The PDK used here is ASAP7 with modified .lib files: the timing, capacitance and power values were changed, while the .lef, .gds and wire RC files are unchanged. All results below are for the modified .lib, and differ from what the original PDK gives.

File: src/rtl/alu_seq_ctrl_pkg.sv
// Shared opcodes, FSM state encoding and datapath constants for the ALU sequencer.
package alu_pkg;

    localparam int WIDTH    = 32;
    localparam int MUL_ITER = 32;

    localparam logic [2:0] OP_AND = 3'b000;
    localparam logic [2:0] OP_OR  = 3'b001;
    localparam logic [2:0] OP_XOR = 3'b010;
    localparam logic [2:0] OP_NOR = 3'b011;
    localparam logic [2:0] OP_SLT = 3'b100;
    localparam logic [2:0] OP_ADD = 3'b101;
    localparam logic [2:0] OP_SUB = 3'b110;
    localparam logic [2:0] OP_MUL = 3'b111;

    typedef enum logic [1:0] {
        ST_IDLE = 2'd0,
        ST_EXEC = 2'd1,
        ST_MUL  = 2'd2,
        ST_DONE = 2'd3
    } state_t;

endpackage

File: src/rtl/alu_seq_ctrl_if.sv
// Request/result handshake bundle between operand source, ALU sequencer and result consumer.
interface alu_seq_ctrl_if;
    import alu_pkg::*;

    logic             in_valid;
    logic             in_ready;
    logic [2:0]       alu_op;
    logic [WIDTH-1:0] a;
    logic [WIDTH-1:0] b;
    logic             out_valid;
    logic             out_ready;
    logic [WIDTH-1:0] result;
    logic             zero;
    logic             busy;

    modport master (
        output in_valid, alu_op, a, b, out_ready,
        input  in_ready, out_valid, result, zero, busy
    );

    modport slave (
        input  in_valid, alu_op, a, b, out_ready,
        output in_ready, out_valid, result, zero, busy
    );

endinterface

File: src/rtl/alu_mul_seq.sv
// Shift-add multiplier, one iteration per clock; loads on start, done pulses with the final
// product on the last iteration (32 edges after start). No backpressure: the caller must take it.
module alu_mul_seq
    import alu_pkg::*;
(
    input  logic             clk,
    input  logic             reset,
    input  logic             start,
    input  logic [WIDTH-1:0] a,
    input  logic [WIDTH-1:0] b,
    output logic             done,
    output logic [WIDTH-1:0] product
);

    localparam logic [4:0] LAST_ITER = 5'(MUL_ITER - 1);

    logic [WIDTH-1:0] acc;
    logic [WIDTH-1:0] mcand;
    logic [WIDTH-1:0] mplier;
    logic [4:0]       cnt;
    logic             active;
    logic [WIDTH-1:0] acc_nxt;

    assign acc_nxt = mplier[0] ? acc + mcand : acc;
    // The last iteration's sum is the product; handing it out combinationally saves an edge.
    assign done    = active && (cnt == LAST_ITER);
    assign product = acc_nxt;

    always_ff @(posedge clk) begin
        if (reset) begin
            acc    <= '0;
            mcand  <= '0;
            mplier <= '0;
            cnt    <= '0;
            active <= 1'b0;
        end else if (start) begin
            acc    <= '0;
            mcand  <= a;
            mplier <= b;
            cnt    <= '0;
            active <= 1'b1;
        end else if (active) begin
            acc    <= acc_nxt;
            mcand  <= mcand << 1;
            mplier <= mplier >> 1;
            cnt    <= cnt + 5'd1;
            if (cnt == LAST_ITER) begin
                active <= 1'b0;
            end
        end
    end

endmodule

File: src/rtl/alu_seq_ctrl.sv
// ALU sequencer: one request at a time; result valid 1 edge after accept (MUL: 32 edges).
// Result is held in DONE until out_ready; no new request is accepted until the edge after that.
module alu_seq_ctrl
    import alu_pkg::*;
(
    input  logic           clk,
    input  logic           reset,
    alu_seq_ctrl_if.slave  bus
);

    state_t           state;
    logic [2:0]       op_r;
    logic [WIDTH-1:0] a_r;
    logic [WIDTH-1:0] b_r;
    logic [WIDTH-1:0] result_r;
    logic             zero_r;
    logic             out_valid_r;
    logic             in_ready_r;
    logic             busy_r;
    logic [WIDTH-1:0] alu_res;
    logic             accept;
    logic             mul_done;
    logic [WIDTH-1:0] mul_prod;

    assign accept        = bus.in_valid && in_ready_r && (state == ST_IDLE);
    assign bus.in_ready  = in_ready_r;
    assign bus.busy      = busy_r;
    assign bus.out_valid = out_valid_r;
    assign bus.result    = result_r;
    assign bus.zero      = zero_r;

    always_comb begin
        alu_res = '0;
        unique case (op_r)
            OP_AND:  alu_res = a_r & b_r;
            OP_OR:   alu_res = a_r | b_r;
            OP_XOR:  alu_res = a_r ^ b_r;
            OP_NOR:  alu_res = ~(a_r | b_r);
            OP_SLT:  alu_res = ($signed(a_r) < $signed(b_r)) ? 32'd1 : 32'd0;
            OP_ADD:  alu_res = a_r + b_r;
            OP_SUB:  alu_res = a_r - b_r;
            default: alu_res = '0;
        endcase
    end

    // Operands come straight off the bus on the accept edge so iteration 0 lands on E1.
    alu_mul_seq u_mul (
        .clk     (clk),
        .reset   (reset),
        .start   (accept && (bus.alu_op == OP_MUL)),
        .a       (bus.a),
        .b       (bus.b),
        .done    (mul_done),
        .product (mul_prod)
    );

    always_ff @(posedge clk) begin
        if (reset) begin
            state       <= ST_IDLE;
            op_r        <= '0;
            a_r         <= '0;
            b_r         <= '0;
            result_r    <= '0;
            zero_r      <= 1'b0;
            out_valid_r <= 1'b0;
            in_ready_r  <= 1'b0;
            busy_r      <= 1'b0;
        end else begin
            unique case (state)
                ST_IDLE: begin
                    if (accept) begin
                        op_r       <= bus.alu_op;
                        a_r        <= bus.a;
                        b_r        <= bus.b;
                        state      <= (bus.alu_op == OP_MUL) ? ST_MUL : ST_EXEC;
                        in_ready_r <= 1'b0;
                        busy_r     <= 1'b1;
                    end else begin
                        in_ready_r <= 1'b1;
                        busy_r     <= 1'b0;
                    end
                end
                ST_EXEC: begin
                    result_r    <= alu_res;
                    zero_r      <= (alu_res == '0);
                    out_valid_r <= 1'b1;
                    state       <= ST_DONE;
                end
                ST_MUL: begin
                    if (mul_done) begin
                        result_r    <= mul_prod;
                        zero_r      <= (mul_prod == '0);
                        out_valid_r <= 1'b1;
                        state       <= ST_DONE;
                    end
                end
                ST_DONE: begin
                    if (bus.out_ready) begin
                        out_valid_r <= 1'b0;
                        in_ready_r  <= 1'b1;
                        busy_r      <= 1'b0;
                        state       <= ST_IDLE;
                    end
                end
                default: state <= ST_IDLE;
            endcase
        end
    end

endmodule

File: src/flat_wrapper.sv
// flat-port wrapper written by rule: the top's interface ports become plain ports
module alu_seq_ctrl_flat import alu_pkg::*;
  (clk, reset, bus_in_valid, bus_alu_op, bus_a, bus_b, bus_out_ready, bus_in_ready, bus_out_valid, bus_result, bus_zero, bus_busy);
  alu_seq_ctrl_if bus_i ();
  input  logic clk;
  input  logic reset;
  input wire logic [$bits(bus_i.in_valid)-1:0] bus_in_valid;
  input wire logic [$bits(bus_i.alu_op)-1:0] bus_alu_op;
  input wire logic [$bits(bus_i.a)-1:0] bus_a;
  input wire logic [$bits(bus_i.b)-1:0] bus_b;
  input wire logic [$bits(bus_i.out_ready)-1:0] bus_out_ready;
  output wire logic [$bits(bus_i.in_ready)-1:0] bus_in_ready;
  output wire logic [$bits(bus_i.out_valid)-1:0] bus_out_valid;
  output wire logic [$bits(bus_i.result)-1:0] bus_result;
  output wire logic [$bits(bus_i.zero)-1:0] bus_zero;
  output wire logic [$bits(bus_i.busy)-1:0] bus_busy;
  assign bus_i.in_valid = bus_in_valid;
  assign bus_i.alu_op = bus_alu_op;
  assign bus_i.a = bus_a;
  assign bus_i.b = bus_b;
  assign bus_i.out_ready = bus_out_ready;
  assign bus_in_ready = bus_i.in_ready;
  assign bus_out_valid = bus_i.out_valid;
  assign bus_result = bus_i.result;
  assign bus_zero = bus_i.zero;
  assign bus_busy = bus_i.busy;
  alu_seq_ctrl u_core (.clk(clk), .reset(reset), .bus(bus_i));
endmodule
File: config.mk
export PLATFORM = asap7
export DESIGN_NAME = alu_seq_ctrl_flat
export DESIGN_NICKNAME = d
export VERILOG_FILES = /design/src/rtl/alu_seq_ctrl_pkg.sv /design/src/rtl/alu_seq_ctrl_if.sv /design/src/rtl/alu_mul_seq.sv /design/src/rtl/alu_seq_ctrl.sv /design/src/flat_wrapper.sv
export SDC_FILE = /design/constraint.sdc
export NUM_CORES = 1
export LEC_CHECK = 0
export BC_NLDM_LIB_FILES = /design/modified/asap7sc7p5t_AO_RVT_FF_nldm_211120.lib /design/modified/asap7sc7p5t_INVBUF_RVT_FF_nldm_220122.lib /design/modified/asap7sc7p5t_OA_RVT_FF_nldm_211120.lib /design/modified/asap7sc7p5t_SIMPLE_RVT_FF_nldm_211120.lib /design/modified/asap7sc7p5t_SEQ_RVT_FF_nldm_220123.lib
export CORE_ASPECT_RATIO = 1.4
export CORE_MARGIN = 1
export CORE_UTILIZATION = 35
export CORNER = BC
export DETAILED_ROUTE_END_ITERATION = 16
export DONT_BUFFER_PORTS = 1
export GPL_ROUTABILITY_DRIVEN = 1
export MAX_ROUTING_LAYER = M5
export PLACE_DENSITY = 0.48
export SETUP_SLACK_MARGIN = 50.0
export SKIP_CTS_REPAIR_TIMING = 1
export SYNTH_ARGS = -nofsm -noshare
export SYNTH_HDL_FRONTEND = slang
export SYNTH_SLANG_ARGS = --single-unit
File: constraint.sdc
# times in ps, capacitances in fF
create_clock -name clk -period 840 [get_ports clk]
set_input_delay 0 -clock clk [delete_from_list [all_inputs] [get_ports clk]]
set_output_delay 0 -clock clk [all_outputs]
set_load 1 [all_outputs]
File: asap7_excerpts/config.mk
# Some lines of asap7/config.mk
# A value set with ?= is a default, which the design's own settings replace.
export DONT_USE_CELLS          = *x1p*_ASAP7* *xp*_ASAP7*
export DONT_USE_CELLS          += SDF* ICG*
export IO_PLACER_H             ?= M4
export IO_PLACER_V             ?= M5
export MIN_ROUTING_LAYER       ?= M2
export MIN_CLK_ROUTING_LAYER   ?= M4
export MAX_ROUTING_LAYER       ?= M7
File: asap7_excerpts/tech.lef
# Some lines of asap7/lef/asap7_tech_1x_201209.lef
LAYER M1
  TYPE ROUTING ;
  DIRECTION VERTICAL ;
  PITCH 0.036 ;
  WIDTH 0.018 ;
END M1
LAYER M2
  TYPE ROUTING ;
  DIRECTION HORIZONTAL ;
  WIDTH 0.018 ;
  PITCH 0.045 0.036 ;
END M2
LAYER M3
  TYPE ROUTING ;
  DIRECTION VERTICAL ;
  PITCH 0.036 ;
  WIDTH 0.018 ;
END M3
LAYER M4
  TYPE ROUTING ;
  DIRECTION HORIZONTAL ;
  PITCH 0.048 ;
  WIDTH 0.024 ;
END M4
LAYER M5
  TYPE ROUTING ;
  DIRECTION VERTICAL ;
  PITCH 0.048 ;
  WIDTH 0.024 ;
END M5
LAYER M6
  TYPE ROUTING ;
  DIRECTION HORIZONTAL ;
  PITCH 0.064 ;
  WIDTH 0.032 ;
END M6
LAYER M7
  TYPE ROUTING ;
  DIRECTION VERTICAL ;
  PITCH 0.064 ;
  WIDTH 0.032 ;
  TYPE ROUTING ;
  DIRECTION VERTICAL ;
END M7
# Some lines of asap7/lef/asap7sc7p5t_28_R_1x_220121a.lef
SITE asap7sc7p5t
  CLASS CORE ;
  SIZE 0.054 BY 0.270 ;
END asap7sc7p5t
File: asap7_excerpts/setRC.tcl
# Some lines of asap7/setRC.tcl
# Resistance in kohm and capacitance in fF, per um of wire. Final timing uses extracted values instead.
set_layer_rc -layer M2 -resistance 4.62311E-02 -capacitance 1.84542E-01
set_layer_rc -layer M3 -resistance 3.63251E-02 -capacitance 1.53955E-01
set_layer_rc -layer M4 -resistance 2.03083E-02 -capacitance 1.89434E-01
set_layer_rc -layer M5 -resistance 1.93005E-02 -capacitance 1.71593E-01
set_layer_rc -layer M6 -resistance 1.18619E-02 -capacitance 1.76146E-01
set_layer_rc -layer M7 -resistance 1.25311E-02 -capacitance 1.47030E-01
set_wire_rc -signal -resistance 3.23151E-02 -capacitance 1.73323E-01
set_wire_rc -clock -resistance 5.13971E-02 -capacitance 1.44549E-01
File: asap7_excerpts/modified/cells.lib
/* modified .lib: these are not the original PDK's values */
/* Excerpt of the modified library that the flow read. It holds, for a selection of cell families,
   the type with the most total area after synthesis of run 1. Some cells of the worst setup path
   after synthesis of run 1 are included. Delay tables are given for some arcs of that path, cut to
   the rows and columns near its slews and loads. Of an arc's conditions, only those that set its
   delay on the path are kept. Further tables are examples, with their first few index points only.
   All files have the units and conditions of the first. Everything else is left out. */
/* /design/modified/asap7sc7p5t_AO_RVT_FF_nldm_211120.lib (modified) */
library (asap7sc7p5t_AO_RVT_FF_nldm_211120) {
  delay_model : table_lookup;
  capacitive_load_unit (1,ff);
  leakage_power_unit : "1pW";
  time_unit : "1ps";
  voltage_unit : "1V";
  nom_voltage : 0.77;
  lu_table_template (delay_template_7x7_x1) {
    variable_1 : input_net_transition;
    variable_2 : total_output_net_capacitance;
  }
  cell (AO21x1_ASAP7_75t_R) {
    area : 0.08748;
    leakage_power () {
      value : 95.9577;
    }
    pin (Y) {
      direction : output;
      function : "(A1 * A2) + (B)";
      max_capacitance : 46.08;
    }
    pin (A1) {
      direction : input;
      capacitance : 0.700609;
    }
    pin (A2) {
      direction : input;
      capacitance : 0.716615;
    }
    pin (B) {
      direction : input;
      capacitance : 0.716943;
    }
  }
  cell (AOI211x1_ASAP7_75t_R) {
    area : 0.17496;
    pin (Y) {
      direction : output;
      function : "(!A1 * !B * !C) + (!A2 * !B * !C)";
      max_capacitance : 46.08;
      timing () {
        related_pin : "B";
        timing_sense : negative_unate;
        timing_type : combinational;
        when : "(!A1 * A2 * !C)";
        cell_rise (delay_template_7x7_x1) {
          index_1 ("5, 10");
          index_2 ("0.72, 1.44");
          values ( \
            "6.26033, 8.13347", \
            "7.02508, 8.90912" \
          );
        }
      }
    }
    pin (A1) {
      direction : input;
      capacitance : 1.03482;
    }
    pin (A2) {
      direction : input;
      capacitance : 1.12661;
    }
    pin (B) {
      direction : input;
      capacitance : 1.10183;
    }
    pin (C) {
      direction : input;
      capacitance : 1.19744;
    }
  }
}
/* /design/modified/asap7sc7p5t_INVBUF_RVT_FF_nldm_220122.lib (modified) */
library (asap7sc7p5t_INVBUF_RVT_FF_nldm_211120) {
  lu_table_template (delay_template_7x7_x1) {
    variable_1 : input_net_transition;
    variable_2 : total_output_net_capacitance;
  }
  cell (BUFx2_ASAP7_75t_R) {
    area : 0.0729;
    leakage_power () {
      value : 96.5462;
    }
    pin (Y) {
      direction : output;
      function : "A";
      max_capacitance : 92.16;
    }
    pin (A) {
      direction : input;
      capacitance : 0.513567;
    }
  }
  cell (BUFx6f_ASAP7_75t_R) {
    area : 0.1458;
    pin (Y) {
      direction : output;
      function : "A";
      max_capacitance : 184.32;
      timing () {
        related_pin : "A";
        timing_sense : positive_unate;
        timing_type : combinational;
        cell_rise (delay_template_7x7_x1) {
          index_1 ("10, 20");
          index_2 ("2.88, 5.76, 11.52");
          values ( \
            "10.0766, 11.4118, 13.7123", \
            "12.0794, 13.4301, 15.7405" \
          );
        }
      }
    }
    pin (A) {
      direction : input;
      capacitance : 1.18651;
    }
  }
  cell (INVx1_ASAP7_75t_R) {
    area : 0.04374;
    leakage_power () {
      value : 20.222;
    }
    pin (Y) {
      direction : output;
      function : "!A";
      max_capacitance : 46.08;
      timing () {
        related_pin : "A";
        timing_sense : negative_unate;
        timing_type : combinational;
        cell_fall (delay_template_7x7_x1) {
          index_1 ("5, 10, 20, 40, 80");
          index_2 ("0.72, 1.44, 2.88, 5.76");
          values ( \
            "3.47323, 4.7203, 7.19972, 12.1354", \
            "4.37372, 5.87317, 8.41358, 13.3012", \
            "5.50664, 7.51855, 10.6256, 15.7244", \
            "6.91975, 9.63236, 13.8338, 20.1649", \
            "8.58851, 12.2285, 17.7755, 26.3639" \
          );
        }
      }
    }
    pin (A) {
      direction : input;
      capacitance : 0.683716;
    }
  }
}
/* /design/modified/asap7sc7p5t_OA_RVT_FF_nldm_211120.lib (modified) */
library (asap7sc7p5t_OA_RVT_FF_nldm_211120) {
  lu_table_template (delay_template_7x7_x1) {
    variable_1 : input_net_transition;
    variable_2 : total_output_net_capacitance;
  }
  power_lut_template (power_template_7x7_x1) {
    variable_1 : input_transition_time;
    variable_2 : total_output_net_capacitance;
  }
  cell (OA211x2_ASAP7_75t_R) {
    area : 0.11664;
    leakage_power () {
      value : 104.376;
    }
    pin (Y) {
      direction : output;
      function : "(A1 * B * C) + (A2 * B * C)";
      max_capacitance : 92.16;
      internal_power () {
        related_pin : "C";
        when : "(!A1 * A2 * B)";
        rise_power (power_template_7x7_x1) {
          index_1 ("5, 10");
          index_2 ("1.44, 2.88");
          values ( \
            "0.266058, 0.273013", \
            "0.263591, 0.270311" \
          );
        }
      }
    }
    pin (A1) {
      direction : input;
      capacitance : 0.541166;
    }
    pin (A2) {
      direction : input;
      capacitance : 0.570419;
    }
    pin (B) {
      direction : input;
      capacitance : 0.437017;
    }
    pin (C) {
      direction : input;
      capacitance : 0.447261;
    }
  }
  cell (OA21x2_ASAP7_75t_R) {
    area : 0.10206;
    pin (Y) {
      direction : output;
      function : "(A1 * B) + (A2 * B)";
      max_capacitance : 92.16;
      timing () {
        related_pin : "A1";
        timing_sense : positive_unate;
        timing_type : combinational;
        cell_fall (delay_template_7x7_x1) {
          index_1 ("20, 40, 80");
          index_2 ("1.44, 2.88, 5.76");
          values ( \
            "21.0649, 23.6366, 27.8906", \
            "24.6801, 27.3354, 31.7236", \
            "30.171, 32.9692, 37.4889" \
          );
        }
      }
    }
    pin (A1) {
      direction : input;
      capacitance : 0.618357;
    }
    pin (A2) {
      direction : input;
      capacitance : 0.64849;
    }
    pin (B) {
      direction : input;
      capacitance : 0.636321;
    }
  }
}
/* /design/modified/asap7sc7p5t_SIMPLE_RVT_FF_nldm_211120.lib (modified) */
library (asap7sc7p5t_SIMPLE_RVT_FF_nldm_250407) {
  lu_table_template (delay_template_7x7) {
    variable_1 : input_net_transition;
    variable_2 : total_output_net_capacitance;
  }
  power_lut_template (power_template_7x7) {
    variable_1 : input_transition_time;
    variable_2 : total_output_net_capacitance;
  }
  cell (AND2x2_ASAP7_75t_R) {
    area : 0.08748;
    cell_leakage_power : 103.27;
    leakage_power () {
      value : 103.27;
    }
    pin (Y) {
      direction : output;
      function : "(A * B)";
      max_capacitance : 92.16;
      internal_power () {
        related_pin : "B";
        rise_power (power_template_7x7) {
          index_1 ("5, 10, 20");
          index_2 ("1.44, 2.88, 5.76");
          values ( \
            "0.727617, 0.751915, 0.775302", \
            "0.716615, 0.737853, 0.763607", \
            "0.702769, 0.715906, 0.743491" \
          );
        }
      }
    }
    pin (A) {
      direction : input;
      capacitance : 0.537251;
    }
    pin (B) {
      direction : input;
      capacitance : 0.54816;
    }
  }
  cell (AND4x1_ASAP7_75t_R) {
    area : 0.10206;
    pin (Y) {
      direction : output;
      function : "(A * B * C * D)";
      max_capacitance : 46.08;
      timing () {
        related_pin : "C";
        timing_sense : positive_unate;
        timing_type : combinational;
        cell_rise (delay_template_7x7) {
          index_1 ("5, 10");
          index_2 ("0.72, 1.44");
          values ( \
            "15.2842, 17.3619", \
            "15.8255, 17.905" \
          );
        }
      }
    }
    pin (A) {
      direction : input;
      capacitance : 0.62471;
    }
    pin (B) {
      direction : input;
      capacitance : 0.583166;
    }
    pin (C) {
      direction : input;
      capacitance : 0.581505;
    }
    pin (D) {
      direction : input;
      capacitance : 0.598553;
    }
  }
  cell (FAx1_ASAP7_75t_R) {
    area : 0.20412;
    pin (CON) {
      direction : output;
      function : "(!A * !B) + (!A * !CI) + (!B * !CI)";
      max_capacitance : 46.08;
      timing () {
        related_pin : "A";
        timing_sense : negative_unate;
        timing_type : combinational;
        when : "(B * !CI)";
        cell_rise (delay_template_7x7) {
          index_1 ("10, 20, 40");
          index_2 ("0.72, 1.44, 2.88");
          values ( \
            "15.8624, 19.7688, 27.4927", \
            "18.4141, 22.3203, 30.0636", \
            "22.288, 26.7731, 34.9906" \
          );
        }
      }
    }
    pin (SN) {
      direction : output;
      function : "(A * B * !CI) + (A * !B * CI) + (!A * B * CI) + (!A * !B * !CI)";
      max_capacitance : 46.08;
    }
    pin (A) {
      direction : input;
      capacitance : 2.18631;
    }
    pin (B) {
      direction : input;
      capacitance : 2.39892;
    }
    pin (CI) {
      direction : input;
      capacitance : 1.76688;
    }
  }
  cell (MAJx2_ASAP7_75t_R) {
    area : 0.13122;
    cell_leakage_power : 92.6681;
    leakage_power () {
      value : 92.6681;
    }
    pin (Y) {
      direction : output;
      function : "(A * B) + (A * C) + (B * C)";
      max_capacitance : 92.16;
    }
    pin (A) {
      direction : input;
      capacitance : 0.706295;
    }
    pin (B) {
      direction : input;
      capacitance : 1.33825;
    }
    pin (C) {
      direction : input;
      capacitance : 1.15245;
    }
  }
  cell (NAND2x1_ASAP7_75t_R) {
    area : 0.08748;
    cell_leakage_power : 89.818;
    leakage_power () {
      value : 89.818;
    }
    pin (Y) {
      direction : output;
      function : "(!A) + (!B)";
      max_capacitance : 46.08;
      timing () {
        related_pin : "A";
        timing_sense : negative_unate;
        timing_type : combinational;
        cell_rise (delay_template_7x7) {
          index_1 ("5, 10, 20");
          index_2 ("0.72, 1.44, 2.88");
          values ( \
            "7.28964, 9.17177, 12.8303", \
            "8.83034, 10.7237, 14.4072", \
            "11.5566, 13.8094, 17.6382" \
          );
        }
      }
    }
    pin (A) {
      direction : input;
      capacitance : 1.00345;
    }
    pin (B) {
      direction : input;
      capacitance : 1.00491;
    }
  }
  cell (NOR2x1_ASAP7_75t_R) {
    area : 0.08748;
    cell_leakage_power : 38.5332;
    leakage_power () {
      value : 38.5332;
    }
    pin (Y) {
      direction : output;
      function : "(!A * !B)";
      max_capacitance : 46.08;
      timing () {
        related_pin : "B";
        timing_sense : negative_unate;
        timing_type : combinational;
        cell_fall (delay_template_7x7) {
          index_1 ("5, 10");
          index_2 ("0.72, 1.44");
          values ( \
            "5.99517, 7.8915", \
            "7.37749, 9.43521" \
          );
        }
      }
    }
    pin (A) {
      direction : input;
      capacitance : 1.05676;
    }
    pin (B) {
      direction : input;
      capacitance : 1.07106;
    }
  }
  cell (OR2x2_ASAP7_75t_R) {
    area : 0.08748;
    cell_leakage_power : 140.975;
    leakage_power () {
      value : 140.975;
    }
    pin (Y) {
      direction : output;
      function : "(A) + (B)";
      max_capacitance : 92.16;
      timing () {
        related_pin : "A";
        timing_sense : positive_unate;
        timing_type : combinational;
        cell_rise (delay_template_7x7) {
          index_1 ("5, 10, 20");
          index_2 ("1.44, 2.88");
          values ( \
            "15.7121, 18.3029", \
            "17.4288, 20.013", \
            "20.6645, 23.2485" \
          );
        }
      }
    }
    pin (A) {
      direction : input;
      capacitance : 0.510966;
    }
    pin (B) {
      direction : input;
      capacitance : 0.509117;
    }
  }
  cell (XOR2x2_ASAP7_75t_R) {
    area : 0.16038;
    cell_leakage_power : 145.102;
    leakage_power () {
      value : 145.102;
    }
    pin (Y) {
      direction : output;
      function : "(A * !B) + (!A * B)";
      max_capacitance : 92.16;
      timing () {
        related_pin : "A";
        timing_sense : non_unate;
        timing_type : combinational;
        cell_rise (delay_template_7x7) {
          index_1 ("5, 10, 20");
          index_2 ("1.44, 2.88");
          values ( \
            "22.5321, 25.0538", \
            "23.9633, 26.4891", \
            "26.4525, 28.9804" \
          );
        }
      }
    }
    pin (A) {
      direction : input;
      capacitance : 0.936076;
    }
    pin (B) {
      direction : input;
      capacitance : 1.01684;
    }
  }
}
/* /design/modified/asap7sc7p5t_SEQ_RVT_FF_nldm_220123.lib (modified) */
library (asap7sc7p5t_SEQ_RVT_FF_nldm_220123) {
  lu_table_template (delay_template_7x7) {
    variable_1 : input_net_transition;
    variable_2 : total_output_net_capacitance;
  }
  power_lut_template (passive_power_template_7x1) {
    variable_1 : input_transition_time;
  }
  cell (DFFHQNx1_ASAP7_75t_R) {
    area : 0.2916;
    leakage_power () {
      value : 176.317;
    }
    pin (QN) {
      direction : output;
      function : "IQN";
      max_capacitance : 46.08;
      timing () {
        related_pin : "CLK";
        timing_sense : non_unate;
        timing_type : rising_edge;
        cell_rise (delay_template_7x7) {
          index_1 ("5, 10");
          index_2 ("0.72, 1.44");
          values ( \
            "27.679, 30.4107", \
            "28.9688, 31.6678" \
          );
        }
      }
    }
    pin (CLK) {
      direction : input;
      capacitance : 0.553331;
      internal_power () {
        when : "(!D * !QN)";
        fall_power (passive_power_template_7x1) {
          index_1 ("5, 10, 20");
          values ( \
            "0.832129, 0.825412, 0.819434" \
          );
        }
      }
    }
    pin (D) {
      direction : input;
      capacitance : 0.658631;
    }
    ff (IQN,IQNN) {
      clocked_on : "CLK";
      next_state : "!D";
    }
  }
}
Results with the modified .lib:
After elaboration in Yosys (flattened, before gate mapping)
Cells that the tools add are included.

Add/subtract/negate cells: 4. Equal/unequal tests: 14. Bitwise operators: 4. Order comparisons: 1. Muxes and demuxes: 27. Reductions and logical operators: 18.

Operators with widths (count): case mux 32 bit (7 select lines) (1); 2-to-1 mux 32 bit (6); adder 32 bit (2); zero test 32 bit (2); case mux 32 bit (2 select lines) (1); AND 32 bit (1); less-than comparator 32 bit (1); NOT 32 bit (1); OR 32 bit (1); subtractor 32 bit (1); XOR 32 bit (1); == test 3 bit, second input constant (4); 2-to-1 mux 1 bit (10); 2-to-1 mux 2 bit (4); case mux 2 bit (4 select lines) (1); == test 3 x 2 -> 1 bit, second input constant (2); case mux 1 bit (2 select lines) (3); AND reduction 2 bit (3); AND reduction 3 bit (2); nonzero test 2 bit (3); adder 5 x 1 -> 5 bit, second input constant (1); == test 5 bit, second input constant (1); == test 2 bit, second input constant (2); logical AND 1 bit (4); 9 further kinds (10).

Register bits after elaboration: 207. Output and inout bits: 36. Logic and storage cells: 82. Input port bits: 71.

Logic depth before layout (Yosys ltp)
Gate-level depths: netlist of run 1.

Depth in word-level cells: 5. Depth in mapped cells: 23. Mapped depth without buffers: 22.

Cells and area by module
Synthesis of run 1 repeated with hierarchy kept, for this count alone.

Cells, all modules: 2484. Area, all modules: 292.927 sq um.

Modules (own cells, without submodules): alu_seq_ctrl (cells each 1413, area each 163.150 sq um, times used 1, sequential area each 30.618 sq um); alu_mul_seq (cells each 1071, area each 129.777 sq um, times used 1, sequential area each 29.743 sq um).

Worst setup path after synthesis of run 1
No wires, ideal clock.

Path kind: register to register. Start: register u_core.b_r[1]. End: register u_core.zero_r, in the netlist u_core.bus.zero. Slack: 419.1 ps. Buffers on the path: 1. Required time: 827.5 ps. Arrival time: 408.4 ps. Cell stages (with the launch flop): 24. Period minus slack after synthesis: 420.9 ps. Library setup time: 12.5 ps. Cells stage by stage: DFFHQNx1 > BUFx6f > INVx1 > OA211x2 > AOI221x1 > AO21x1 > AOI211x1 > OA21x2 > OAI21x1 > AO21x1 > AND3x1 > NOR2x1 > MAJx2 > FAx1 > INVx1 > AND3x1 > AOI211x1 > AND5x1 > AND5x1 > AND4x1 > AND5x2 > AND5x1 > AND5x1 > OA31x2.

Longest elaborated chain between the ends: 5. Elaborated cells on any way between the ends: 11. Those cells by class: 2 x add/sub; 1 x order compare; 3 x mux; 4 x bitwise; 1 x reduce/logical.

RTL lines: start: declaration (line alu_seq_ctrl.sv:14) `logic [WIDTH-1:0] b_r;`; start signal: assignment (line alu_seq_ctrl.sv:74) `b_r <= bus.b;`; less-than comparator 32 bit or OR 32 bit (tied branches) (line alu_seq_ctrl.sv:39, alu_seq_ctrl.sv:36, alu_seq_ctrl.sv:38); 2-to-1 mux 1 bit or NOT 32 bit (tied branches) (line alu_seq_ctrl.sv:39, alu_seq_ctrl.sv:38); case mux 32 bit (7 select lines) * (line alu_seq_ctrl.sv:34) `unique case (op_r)`; zero test 32 bit * (line alu_seq_ctrl.sv:85) `zero_r <= (alu_res == '0);`; case mux 1 bit (2 select lines) * (line alu_seq_ctrl.sv:69) `unique case (state)`; end signal: assignment (line alu_seq_ctrl.sv:85); end signal: assignment (line alu_seq_ctrl.sv:92) `zero_r <= (mul_prod == '0);`; end: declaration (line alu_seq_ctrl.sv:16) `logic zero_r;`.

Every way passes the cells marked *; elsewhere a longest branch is shown, timed or not. A chain may end at the register's enable or synchronous reset.

Worst setup path after layout of run 1
Ends and elaborated chain as after synthesis.

The excerpt's cells in the synthesized netlist of run 1
Instances and area: DFFHQNx1 (count 207, area 60.361 sq um); OA211x2 (count 223, area 26.011 sq um); AND2x2 (count 192, area 16.796 sq um); NAND2x1 (count 173, area 15.134 sq um); OR2x2 (count 163, area 14.259 sq um); AO21x1 (count 155, area 13.559 sq um); MAJx2 (count 95, area 12.466 sq um); BUFx2 (count 170, area 12.393 sq um); XOR2x2 (count 75, area 12.028 sq um); OA21x2 (count 83, area 8.471 sq um); INVx1 (count 188, area 8.223 sq um); AOI211x1 (count 36, area 6.299 sq um); NOR2x1 (count 57, area 4.986 sq um); AND4x1 (count 32, area 3.266 sq um); BUFx6f (count 9, area 1.312 sq um); FAx1 (count 4, area 0.816 sq um); other types (31) (count 486, area 60.070 sq um); total (count 2348, area 276.451 sq um).

Slew, load and delay along the worst setup path after synthesis of run 1
No wires, ideal clock.

Path kind: register to register. Clock arrival at the launching flip-flop: 0.0 ps.

Arcs: DFFHQNx1 (pins CLK to QN, edges rise to rise, input slew 0.0 ps, fanout 1, load 1.19 fF, cell delay 28.2 ps, arrival at the output 28.2 ps); BUFx6f (pins A to Y, edges rise to rise, input slew 12.9 ps, fanout 7, load 5.62 fF, cell delay 11.9 ps, arrival at the output 40.1 ps); INVx1 (pins A to Y, edges rise to fall, input slew 7.2 ps, fanout 4, load 5.31 fF, cell delay 11.9 ps, arrival at the output 52.0 ps); OA211x2 (pins B to Y, edges fall to fall, input slew 20.2 ps, fanout 1, load 1.08 fF, cell delay 30.8 ps, arrival at the output 82.8 ps); AOI221x1 (pins C to Y, edges fall to rise, input slew 10.8 ps, fanout 5, load 4.26 fF, cell delay 16.2 ps, arrival at the output 99.0 ps); AO21x1 (pins A1 to Y, edges rise to rise, input slew 29.3 ps, fanout 6, load 5.68 fF, cell delay 19.8 ps, arrival at the output 118.8 ps); AOI211x1 (pins A1 to Y, edges rise to fall, input slew 24.4 ps, fanout 5, load 3.62 fF, cell delay 18.0 ps, arrival at the output 136.8 ps); OA21x2 (pins A1 to Y, edges fall to fall, input slew 28.7 ps, fanout 5, load 3.91 fF, cell delay 26.8 ps, arrival at the output 163.6 ps); OAI21x1 (pins A2 to Y, edges fall to rise, input slew 15.1 ps, fanout 2, load 1.30 fF, cell delay 11.8 ps, arrival at the output 175.4 ps); AO21x1 (pins A2 to Y, edges rise to rise, input slew 16.8 ps, fanout 1, load 0.62 fF, cell delay 10.0 ps, arrival at the output 185.4 ps); AND3x1 (pins A to Y, edges rise to rise, input slew 5.0 ps, fanout 1, load 1.07 fF, cell delay 12.5 ps, arrival at the output 197.9 ps); NOR2x1 (pins B to Y, edges rise to fall, input slew 8.1 ps, fanout 1, load 1.15 fF, cell delay 8.1 ps, arrival at the output 205.9 ps); MAJx2 (pins C to Y, edges fall to fall, input slew 10.9 ps, fanout 1, load 2.18 fF, cell delay 23.0 ps, arrival at the output 229.0 ps); FAx1 (pins A to CON, edges fall to rise, input slew 11.0 ps, fanout 1, load 0.68 fF, cell delay 15.9 ps, arrival at the output 244.9 ps); INVx1 (pins A to Y, edges rise to fall, input slew 26.5 ps, fanout 1, load 0.57 fF, cell delay 5.5 ps, arrival at the output 250.4 ps); AND3x1 (pins B to Y, edges fall to fall, input slew 6.6 ps, fanout 1, load 1.10 fF, cell delay 8.9 ps, arrival at the output 259.3 ps); AOI211x1 (pins B to Y, edges fall to rise, input slew 5.7 ps, fanout 2, load 1.10 fF, cell delay 7.4 ps, arrival at the output 266.7 ps); AND5x1 (pins E to Y, edges rise to rise, input slew 11.7 ps, fanout 1, load 0.53 fF, cell delay 21.3 ps, arrival at the output 288.0 ps); AND5x1 (pins E to Y, edges rise to rise, input slew 8.1 ps, fanout 1, load 0.58 fF, cell delay 21.1 ps, arrival at the output 309.2 ps); AND4x1 (pins C to Y, edges rise to rise, input slew 8.3 ps, fanout 1, load 0.99 fF, cell delay 16.4 ps, arrival at the output 325.6 ps); AND5x2 (pins D to Y, edges rise to rise, input slew 8.7 ps, fanout 1, load 0.53 fF, cell delay 20.3 ps, arrival at the output 345.9 ps); AND5x1 (pins E to Y, edges rise to rise, input slew 6.9 ps, fanout 1, load 0.49 fF, cell delay 20.8 ps, arrival at the output 366.7 ps); AND5x1 (pins D to Y, edges rise to rise, input slew 7.9 ps, fanout 1, load 0.97 fF, cell delay 21.7 ps, arrival at the output 388.4 ps); OA31x2 (pins A2 to Y, edges rise to rise, input slew 9.9 ps, fanout 1, load 0.66 fF, cell delay 20.0 ps, arrival at the output 408.4 ps).

Arrival time: 408.4 ps. Required time: 827.5 ps. Slack: 419.1 ps.

Results with the modified .lib:
==> flow_metrics.py, run 1 <==
metrics = {
    "power": {
        "power.density_mw_per_mm2": 6260,
        "p_leak_nw": 241,
        "vdd_drop_max_mv": 2.12,
    },
    "logic_synthesis": {
        "synthDominantCellAreaShare": 0.218,
        "postSynthCellCount": 2348,
        "synth.area.top_cells": "DFFHQNx1, OA211x2, AND2x2, NAND2x1, OR2x2",
        "avgSynthCellArea_um2": 0.118,
        "seq_area_frac_synth": 0.218,
        "synth_largest_area_cell": "DFFHQNx1",
        "syn_area_um2": 276,
        "ys_ff_latch": 207,
        "synthesis.nets": 2423,
        "ys_warn_count": 1,
        "dominantRegCellSynth": "DFFHQNx1",
        "async_reset_ff_frac": 0,
        "synth.distinct_cells": 47,
    },
    "final_layout": {
        "area_growth_pct": 10.7,
        "antenna_cells": 0,
        "drive_above_1_share": 0.537,
        "nNetsFinal": 2672,
        "fill_cells": 3985,
    },
    "sta": {
        "fin_tns_setup_ps": 0,
        "setup_viol": 0,
        "holdWs_ps": -2.92,
        "finalCritPeriodShare": 0.562,
        "final_hold_viol_count": 6,
        "rsz0062_at_grt": "no",
        "fin_skew_ps": 5.67,
        "slew_headroom": 0.124,
        "slew_violations": 0,
        "max_freq_mhz": 2120,
        "worst_pin_slew_ps": 280,
        "period_needed_ps": 472,
        "layout_setup_ws_ps": 368,
    },
    "critical_path": {
        "cp_data_required_time_ps": 883,
        "start_kind": "flop",
        "crit_type": "flop to flop",
        "cp.arrival_ps": 515,
        "timing.critical_path.fanout_max": 7,
        "worstSetupEndpointType": "flop",
    },
    "floorplan": {
        "die-area_um2": 908,
        "std_cell_rows": 122,
        "core_area_um2": 781,
        "die_w_um": 25.8,
        "die_height_um": 35.3,
        "io_pins": 107,
        "initial_core_util": 0.354,
    },
    "placement": {
        "gp_congestion": 0.646,
        "portBuffers": 0,
        "dp_hpwl_um": 6100,
        "dp_slack_ps": 371,
    },
    "global_route": {
        "grt_pass1_vias": 18323,
        "m2_usage": 0.213,
        "use_m3": 0.233,
        "grt_util_all_layers": 0.134,
        "grt_pass1_wl_um": 11500,
        "grt_max_degree": 69,
        "grt_overflow_total": 0,
        "grt-busiest-layer": "M3",
        "grt_use_m4": 0.0241,
    },
    "clocking": {
        "htreeDepth": 1,
        "cts.clk_slew.worst_paths_ps": 13,
        "root_buffer": "BUFx8",
        "cts_max_path_buffers": 3,
        "cts_inserted_buffers": 15,
        "clkSinkCount": 207,
        "clk-insertion-delay-late_ps": 52,
        "cts_tree": "done",
    },
    "routing": {
        "ant_nets": 0,
        "firstDrtPassIters": 4,
        "via_count": 22837,
        "wl_per_cell_um": 2.99,
        "wirelength_um": 8520,
        "drt_iter0_drc": 356,
        "drc": 0,
        "vias_per_cell": 8.02,
    },
    "worst_hold_path": {
        "hold_class": "primary input to flop",
    },
    "run_status": {
        "violations": "hold timing",
        "status": "finished with violations",
    },
    "run": {
        "cap_violations": 0,
    },
}
==> synth_stat cells, drive strengths merged (18+ instances only) <==
cell type	count
OR3	71
OA21	83
AOI211	36
OR4	18
AO221	19
XOR2	75
MAJ	95
AOI21	28
BUF	211
NOR2	57
OA211	223
NAND2	173
DFFHQN	207
INV	188
AO21	155
OR2	165
AND3	65
OAI21	68
AND4	32
AND2	192
XNOR2	79
==> area by class of cell <==
class,count,area [µm²],area share
Sequential cell,207,60.4,0.197
Clock buffer,20,5.51,0.0180
Inverter,188,8.25,0.0270
Timing Repair Buffer,443,33.0,0.108
Multi-Input combinational cell,1742,191,0.625
Clock inverter,4,0.627,0.00205
Tap cell,244,7.12,0.0233
==> where the power goes <==
| part | internal (mW) | switching [mW] |
|---|---|---|
| clock network | 0.237 | 0.158 |
| logic | 0.548 | 0.414 |
| registers | 0.498 | 0.0587 |
| total | 1.28 | 0.631 |
==> per-stage QoR <==
step                instances  utilization  hold slack, ps  power, mW  area [µm²]
floorplan                2348            -            4.13       1.38         276
global placement         2395        0.343          -0.620       1.44         268
detailed placement       2397        0.344          -0.749       1.45         269
CTS                      2421        0.352           -57.1       1.84         275
global route             2848        0.392           -2.01       1.96         306
finish                   2848        0.392           -2.92       1.91         306
==> final timing paths <==
check | startpoint | end | slack [ps] | cells past startpoint
setup / recovery | u_core.b_r[1]$_SDFFE_PP0P_ | u_core.bus.zero$_SDFFE_PP0P_ | 368 | 22
hold / removal | reset | u_core.bus.result[6]$_SDFFE_PP0P_ | -3 | 3
setup reg to reg | u_core.b_r[1]$_SDFFE_PP0P_ | u_core.bus.zero$_SDFFE_PP0P_ | 368 | 22
hold reg to reg | u_core.bus.result[14]$_SDFFE_PP0P_ | u_core.bus.result[14]$_SDFFE_PP0P_ | 31 | 1
==> layout by cell type, fill, tap and decap left out, drive strengths merged, types with 71 or more instances in the layout <==
cell	instances
DFFHQN	207
OR2	165
MAJ	95
OR3	71
XOR2	75
XNOR2	79
NAND2	173
AND2	192
INV	191
AO21	155
BUF	463
OA211	223
OA21	83
==> routing by layer <==
layer  routed length [µm]  up-vias
M5                    200        0
M6                      0        0
M7                      0        -
M4                    538      145
M3                   4620     1021
M2                   3160    13066
M1                      -     8605
==> cells by family (layout without fill, tap and decap cells) <==
group,after synthesis,after routing,share of synthesized area
DFF,207,207,0.218
and+or+nand+nor,808,808,0.266
buffers and inverters,399,655,0.0903
AOI/OAI and AO/OA,681,681,0.288
adders and majority gates,99,99,0.0480
xor gates and xnor gates,154,154,0.0900
==> state kept, by name (all words and copies together), names as in the netlist <==
name                  flops
u_core.u_mul.mcand       32
u_core.u_mul.cnt          5
u_core.bus.zero           1
u_core.bus.result        32
u_core.bus.busy           1
u_core.bus.in_ready       1
u_core.u_mul.acc         32
u_core.u_mul.active       1
u_core.b_r               32
u_core.a_r               32
u_core.op_r               3
u_core.state              2
u_core.bus.out_valid      1
u_core.u_mul.mplier      32
==> critical path: stages, from the launching register on <==
cell and delay (ps):
DFFHQNx1 45, INVx1 20, OA211x2 34, AOI221x1 18
AO21x1 22, AOI211x1 24, OA21x2 30, OAI21x1 14
AO21x1 11, AND3x1 13, NOR2x1 9, MAJx2 23
FAx1 17, INVx1 9, AND3x1 10, AOI211x1 9
AND5x1 22, AND5x1 23, AND4x1 20, AND5x2 21
AND5x1 21, AND5x1 22, OA31x2 20
Power figures use the tool's default switching activity.
==> inputs of run 2 (changes only) <==
--- a/config.mk
+++ b/config.mk
@@ -14,7 +14,7 @@
 export DONT_BUFFER_PORTS = 1
 export GPL_ROUTABILITY_DRIVEN = 1
 export MAX_ROUTING_LAYER = M5
-export PLACE_DENSITY = 0.48
+export PLACE_DENSITY = 0.5
 export SETUP_SLACK_MARGIN = 50.0
 export SKIP_CTS_REPAIR_TIMING = 1
 export SYNTH_ARGS = -nofsm -noshare
==> constraint.sdc (replaced) <==
# times in ps, capacitances in fF
create_clock -name clk -period 390 [get_ports clk]
set_input_delay 0 -clock clk [delete_from_list [all_inputs] [get_ports clk]]
set_output_delay 0 -clock clk [all_outputs]
set_load 1 [all_outputs]
Results with the modified .lib:
==> flow_metrics.py, run 2 (synthesis gave the netlist of run 1 again) <==
metrics = {
    "floorplan": {
        "io_pins": 107,
        "std_cell_rows": 122,
        "initial_core_util": 0.354,
        "die_w_um": 25.8,
        "die-area_um2": 908,
        "core_area_um2": 781,
        "die_height_um": 35.3,
    },
    "critical_path": {
        "timing.rr.start": "u_core.a_r[9]$_SDFFE_PP0P_",
        "timing.critical_path.fanout_max": 5,
        "worstSetupEndpointType": "flop",
        "endpoint": "u_core.bus.zero$_SDFFE_PP0P_",
        "cp.arrival_ps": 447,
        "cpPeakStageDelay_ps": 34,
        "worstRegToRegCells": 22,
        "cpMostUsedCell": "AND5x1",
        "path_cells": "XNOR2x2 > AND2x4 > OA21x2 > OA211x2 > AOI211x1 > OA21x2 > OAI21x1 > AO21x1 > AND3x1 > NOR2x1 > MAJx2 > FAx1 > INVx1 > AND3x1 > AOI211x1 > AND5x1 > AND5x1 > AND4x1 > AND5x2 > AND5x1 > AND5x1 > OA31x2",
        "r2r_end": "u_core.bus.zero$_SDFFE_PP0P_",
        "cp_data_required_time_ps": 432,
        "slowest_stage": "DFFHQNx1",
        "start_kind": "flop",
        "crit_type": "flop to flop",
        "critPathLaunch": "u_core.a_r[9]$_SDFFE_PP0P_",
        "r2r_slack_ps": -15,
    },
    "clocking": {
        "cts_tree": "done",
        "root_buffer": "BUFx8",
        "cts.clk_slew.worst_paths_ps": 11,
        "clk-insertion-delay-late_ps": 54,
        "cts_max_path_buffers": 3,
        "htreeDepth": 1,
        "cts_inserted_buffers": 15,
        "clkSinkCount": 207,
    },
    "sta": {
        "fin_tns_setup_ps": -15.2,
        "worst_pin_slew_ps": 230,
        "finalCritPeriodShare": 1.04,
        "final_hold_viol_count": 1,
        "layout_setup_ws_ps": -15.2,
        "setup_viol": 1,
        "slew_headroom": 0.283,
        "fin_skew_ps": 7.42,
        "rsz0062_at_grt": "yes",
        "holdWs_ps": -0.453,
        "period_needed_ps": 405,
        "slew_violations": 0,
        "max_freq_mhz": 2470,
    },
    "power": {
        "switchingPower_mw": 1.41,
        "p_int_mw": 2.92,
        "combPwrFrac": 0.539,
        "power.density_mw_per_mm2": 13500,
        "pwr-share-seq": 0.266,
        "vdd_drop_max_mv": 5.18,
        "sw_frac_of_total": 0.326,
        "p_leak_nw": 263,
        "clockPowerShare": 0.194,
    },
    "global_route": {
        "grt_util_all_layers": 0.134,
        "grt_pass1_vias": 18797,
        "grt_max_degree": 60,
        "grt_overflow_total": 0,
        "grt_pass1_wl_um": 11600,
    },
    "routing": {
        "wirelength_um": 8620,
        "vias_per_cell": 7.82,
        "firstDrtPassIters": 4,
        "wl_per_cell_um": 2.85,
        "ant_nets": 0,
        "drc": 0,
        "drt_iter0_drc": 516,
        "via_count": 23602,
    },
    "placement": {
        "placed_cell_area_um2": 281,
        "portBuffers": 0,
        "dp_hpwl_um": 6340,
        "dp.cells": 2539,
        "gp_congestion": 0.669,
    },
    "final_layout": {
        "stdcell_count": 3020,
        "mostFrequentLayoutCell": "BUFx2",
        "nNetsFinal": 2842,
        "antenna_cells": 0,
        "drive_above_1_share": 0.568,
        "final_cell_mix": "BUFx2, OA211x2, DFFHQNx1",
        "fin_area_um2": 321,
        "area_growth_pct": 16.2,
    },
    "run_status": {
        "violations": "hold timing, setup timing",
        "status": "finished with violations",
    },
    "run": {
        "cap_violations": 0,
    },
    "worst_hold_path": {
        "hold_class": "primary input to flop",
    },
}
==> run 2: cell count changes in the layout (fill, tap and decap cells not counted), moves of 3 or more <==
| cell | delta |
|---|---|
| BUFx6f | +11 |
| BUFx16f | -3 |
| BUFx3 | +150 |
| INVx1 | -4 |
| INVx3 | +3 |
| INVx2 | +3 |
| BUFx2 | +12 |
==> run 2: layout make-up <==
type / instances / area (µm²)
tap: 244 / 7.12
inverter: 188 / 8.33
fill: 3982 / 460
clock buffer: 21 / 5.38
clock inverter: 5 / 0.919
sequential: 207 / 60.4
timing repair buffer: 613 / 47.9
multi-input combinational: 1742 / 191
==> run 2: critical path, delay by kind of cell, from the launching register on <==
kind | cells | cell delay (ps)
flops | 1 | 34
fa+ha+maj | 2 | 47
buf+inv | 1 | 7
xor+xnor | 1 | 24
simple gates | 10 | 154
compound gates | 8 | 125
==> run 2: power groups by stage <==
stage / Sequential [mW] / Clock (mW) / Combinational, mW
2_1_floorplan: 1.14 / 0 / 1.83
3_3_place_gp: 1.18 / 0 / 2.11
3_5_place_dp: 1.18 / 0 / 2.12
4_1_cts: 1.15 / 0.846 / 2.12
5_1_grt: 1.16 / 0.871 / 2.40
6_report: 1.15 / 0.840 / 2.33
==> run 2: how the worst min path moves through the flow <==
stage	startpoint	endpoint	slack [ps]	cells past startpoint
6_report	reset	u_core.bus.result[4]$_SDFFE_PP0P_	-0.5	4
5_1_grt	bus_a[25]	u_core.u_mul.mcand[25]$_SDFFE_PP0P_	0.08	6
4_1_cts	reset	u_core.bus.result[2]$_SDFFE_PP0P_	-57	1
3_5_place_dp	reset	u_core.bus.result[2]$_SDFFE_PP0P_	-0.1	1
3_3_place_gp	reset	u_core.bus.result[2]$_SDFFE_PP0P_	0.3	1
2_1_floorplan	bus_b[31]	u_core.u_mul.mplier[31]$_SDFFE_PP0P_	4	2
==> run 2: metrics by stage <==
stage | power [mW] | setup WS [ps] | util
3_3_place_gp | 3.28 | -21.7 | 0.360
5_1_grt | 4.42 | -26.9 | 0.411
6_report | 4.32 | -15.2 | 0.411
2_1_floorplan | 2.97 | -8.42 | -
3_5_place_dp | 3.30 | -23.9 | 0.360
4_1_cts | 4.12 | -24.0 | 0.368
==> run 2: metal layers <==
layer,track usage,wire (µm),vias up
M7,-,0,-
M3,0.236,4710,1153
M2,0.221,3170,13365
M4,0.0148,549,139
M6,-,0,0
M5,0.0234,187,0
M1,-,-,8945
==> inputs of run 3 (changes only) <==
--- a/config.mk
+++ b/config.mk
@@ -19,4 +19,6 @@
 export SKIP_CTS_REPAIR_TIMING = 1
 export SYNTH_ARGS = -nofsm -noshare
 export SYNTH_HDL_FRONTEND = slang
+export SYNTH_HIERARCHICAL = 1
+export SYNTH_MINIMUM_KEEP_SIZE = 0
 export SYNTH_SLANG_ARGS = --single-unit
Results with the modified .lib:
==> flow_metrics.py, run 3 <==
metrics = {
    "placement": {
        "dp_hpwl_um": 7240,
        "gp_congestion": 0.691,
        "portBuffers": 0,
        "dp.cells": 2628,
    },
    "final_layout": {
        "nNetsFinal": 2946,
        "antenna_cells": 0,
        "final_cell_mix": "BUFx2, NAND2x1, OA211x2",
        "utilization": 0.403,
        "multiInputGateArea_um2": 206,
        "area_growth_pct": 14.2,
        "stdcell_count": 3132,
        "drive_above_1_share": 0.500,
        "fill_cells": 4202,
        "seqCellArea_um2": 60.4,
        "mostFrequentLayoutCell": "BUFx2",
    },
    "floorplan": {
        "io_pins": 107,
        "std_cell_rows": 126,
        "die-area_um2": 958,
        "die_height_um": 36.2,
        "core_area_um2": 830,
        "initial_core_util": 0.353,
        "die_w_um": 26.5,
    },
    "critical_path": {
        "r2r_end": "u_core/bus.zero$_SDFFE_PP0P_",
        "start_kind": "flop",
        "cp.arrival_ps": 438,
        "worstRegToRegCells": 17,
        "timing.critical_path.fanout_max": 5,
        "r2r_slack_ps": -5,
        "crit_type": "flop to flop",
        "cp_data_required_time_ps": 432,
        "timing.rr.start": "u_core/u_mul/mcand[0]$_SDFFE_PP0P_",
        "worstSetupEndpointType": "flop",
    },
    "sta": {
        "final_hold_viol_count": 0,
        "holdWs_ps": 1.91,
        "period_needed_ps": 395,
        "rsz0062_at_grt": "yes",
        "max_freq_mhz": 2530,
        "finalCritPeriodShare": 1.01,
        "worst_pin_slew_ps": 344,
        "setup_viol": 1,
        "slew_violations": 20,
        "slew_headroom": -0.0742,
        "fin_skew_ps": 6.05,
        "layout_setup_ws_ps": -5.26,
    },
    "global_route": {
        "grt_pass1_wl_um": 12800,
        "grt_max_degree": 85,
        "grt-busiest-layer": "M3",
        "grt_pass1_vias": 19945,
        "grt_overflow_total": 0,
        "m2_usage": 0.215,
        "grt_use_m4": 0.0254,
        "grt_util_all_layers": 0.143,
        "use_m3": 0.251,
    },
    "logic_synthesis": {
        "ys_ff_latch": 207,
        "dominantRegCellSynth": "DFFHQNx1",
        "seq_area_frac_synth": 0.206,
        "synthTopCellsByCount": "NAND2x1, OA211x2, DFFHQNx1, BUFx2, INVx1",
        "synth.distinct_cells": 45,
        "synth.area.top_cells": "DFFHQNx1, OA211x2, NAND2x1, XOR2x2, BUFx2",
        "syn_area_um2": 293,
        "avgSynthCellArea_um2": 0.118,
        "ys_warn_count": 34,
        "async_reset_ff_frac": 0,
        "synth.most_common_cell": "NAND2x1",
        "postSynthCellCount": 2484,
        "synthDominantCellAreaShare": 0.206,
        "synthesis.nets": 2558,
        "synth_largest_area_cell": "DFFHQNx1",
    },
    "clocking": {
        "htreeDepth": 1,
        "cts_inserted_buffers": 15,
        "root_buffer": "BUFx8",
        "clk-insertion-delay-late_ps": 52,
        "cts.clk_slew.worst_paths_ps": 11,
        "clkSinkCount": 207,
        "cts_tree": "done",
        "cts_max_path_buffers": 3,
    },
    "routing": {
        "drt_iter0_drc": 569,
        "drc": 0,
        "wl_per_cell_um": 3.05,
        "wirelength_um": 9540,
        "via_count": 24709,
        "vias_per_cell": 7.89,
        "firstDrtPassIters": 4,
        "ant_nets": 0,
    },
    "worst_hold_path": {
        "holdPathStages": 3,
        "min_to": "u_core/u_mul/mplier[14]$_SDFFE_PP0P_",
        "worstHoldStart": "reset",
        "hold_class": "primary input to flop",
    },
    "run_status": {
        "status": "finished with violations",
        "violations": "slew limit, setup timing",
    },
    "power": {
        "vdd_drop_max_mv": 6.16,
        "power.density_mw_per_mm2": 12600,
        "p_leak_nw": 268,
    },
    "run": {
        "cap_violations": 0,
    },
}
## run 3: cell count changes in the layout (fill, tap and decap cells not counted), moves of 18 or more
| cell | change |
|---|---|
| AND3x1 | +36 |
| NOR2x1 | +90 |
| OR2x2 | -94 |
| AOI21x1 | +86 |
| XOR2x2 | +18 |
| AND2x2 | -58 |
| OR3x1 | +19 |
| BUFx2 | +27 |
| NAND2x1 | +82 |
| BUFx3 | -26 |
| AO21x1 | -60 |
## run 3: area by class of cell
class | count | area share
Clock buffer | 20 | 0.0162
Inverter | 172 | 0.0226
Clock inverter | 5 | 0.00279
Tap cell | 252 | 0.0220
Timing Repair Buffer | 612 | 0.141
Sequential cell | 207 | 0.180
Multi-Input combinational cell | 1864 | 0.615
## run 3: report_power, final
part           switching, mW  internal, mW  total [mW]
clock                  0.344         0.503       0.847
sequential             0.140          1.06        1.20
combinational          0.911          1.27        2.18
## run 3: kinds of logic (layout without fill, tap and decap cells)
group | Yosys count | count (layout) | synth area share
simple gates | 889 | 889 | 0.273
compound gates | 710 | 710 | 0.291
fa+ha+maj | 84 | 84 | 0.0384
xor+xnor | 181 | 181 | 0.0996
buf+inv | 413 | 809 | 0.0918
flops | 207 | 207 | 0.206
## run 3: metal layers
layer,vias up,wire [µm]
M1,9408,-
M6,0,0
M4,209,576
M7,-,0
M3,1146,5200
M5,0,462
M2,13946,3310
## run 3: worst max-delay path, stage by stage, from the launching register on
cell and delay, ps:
DFFHQNx1 33, NOR2x1 13, FAx1 19, MAJx2 26, OA211x2 28, OR5x1 38
AO211x2 15, AOI21x1 9, AO21x2 12, OAI21x1 7, OA211x2 30, OR4x1 30
OR5x1 32, OR3x1 27, OR5x1 31, NAND2x1 10, AND2x2 12, AO31x2 11
## run 3: how the worst max path moves through the flow
stage,startpoint,end,slack (ps),cells past startpoint
after detailed placement,u_core/u_mul/acc[0]$_SDFFE_PP0P_,u_core/bus.zero$_SDFFE_PP0P_,-12,17
after global placement,u_core/u_mul/acc[0]$_SDFFE_PP0P_,u_core/bus.zero$_SDFFE_PP0P_,-12,17
final,u_core/u_mul/mcand[0]$_SDFFE_PP0P_,u_core/bus.zero$_SDFFE_PP0P_,-5,17
after CTS,u_core/u_mul/mcand[0]$_SDFFE_PP0P_,u_core/bus.zero$_SDFFE_PP0P_,-12,17
after global routing,u_core/u_mul/mcand[0]$_SDFFE_PP0P_,u_core/bus.zero$_SDFFE_PP0P_,-16,17
after floorplan,u_core/u_mul/mcand[0]$_SDFFE_PP0P_,u_core/bus.zero$_SDFFE_PP0P_,-2,17
## run 3: stage by stage
step                TNS [ps]  area (µm²)  setup slack, ps  total power, mW
finish                 -5.26         335            -5.26             4.22
global route           -16.4         335            -16.4             4.32
CTS                    -11.8         299            -11.8             4.03
detailed placement     -12.1         293            -12.1             3.20
global placement       -12.5         293            -12.5             3.19
floorplan              -2.04         293            -2.04             3.02
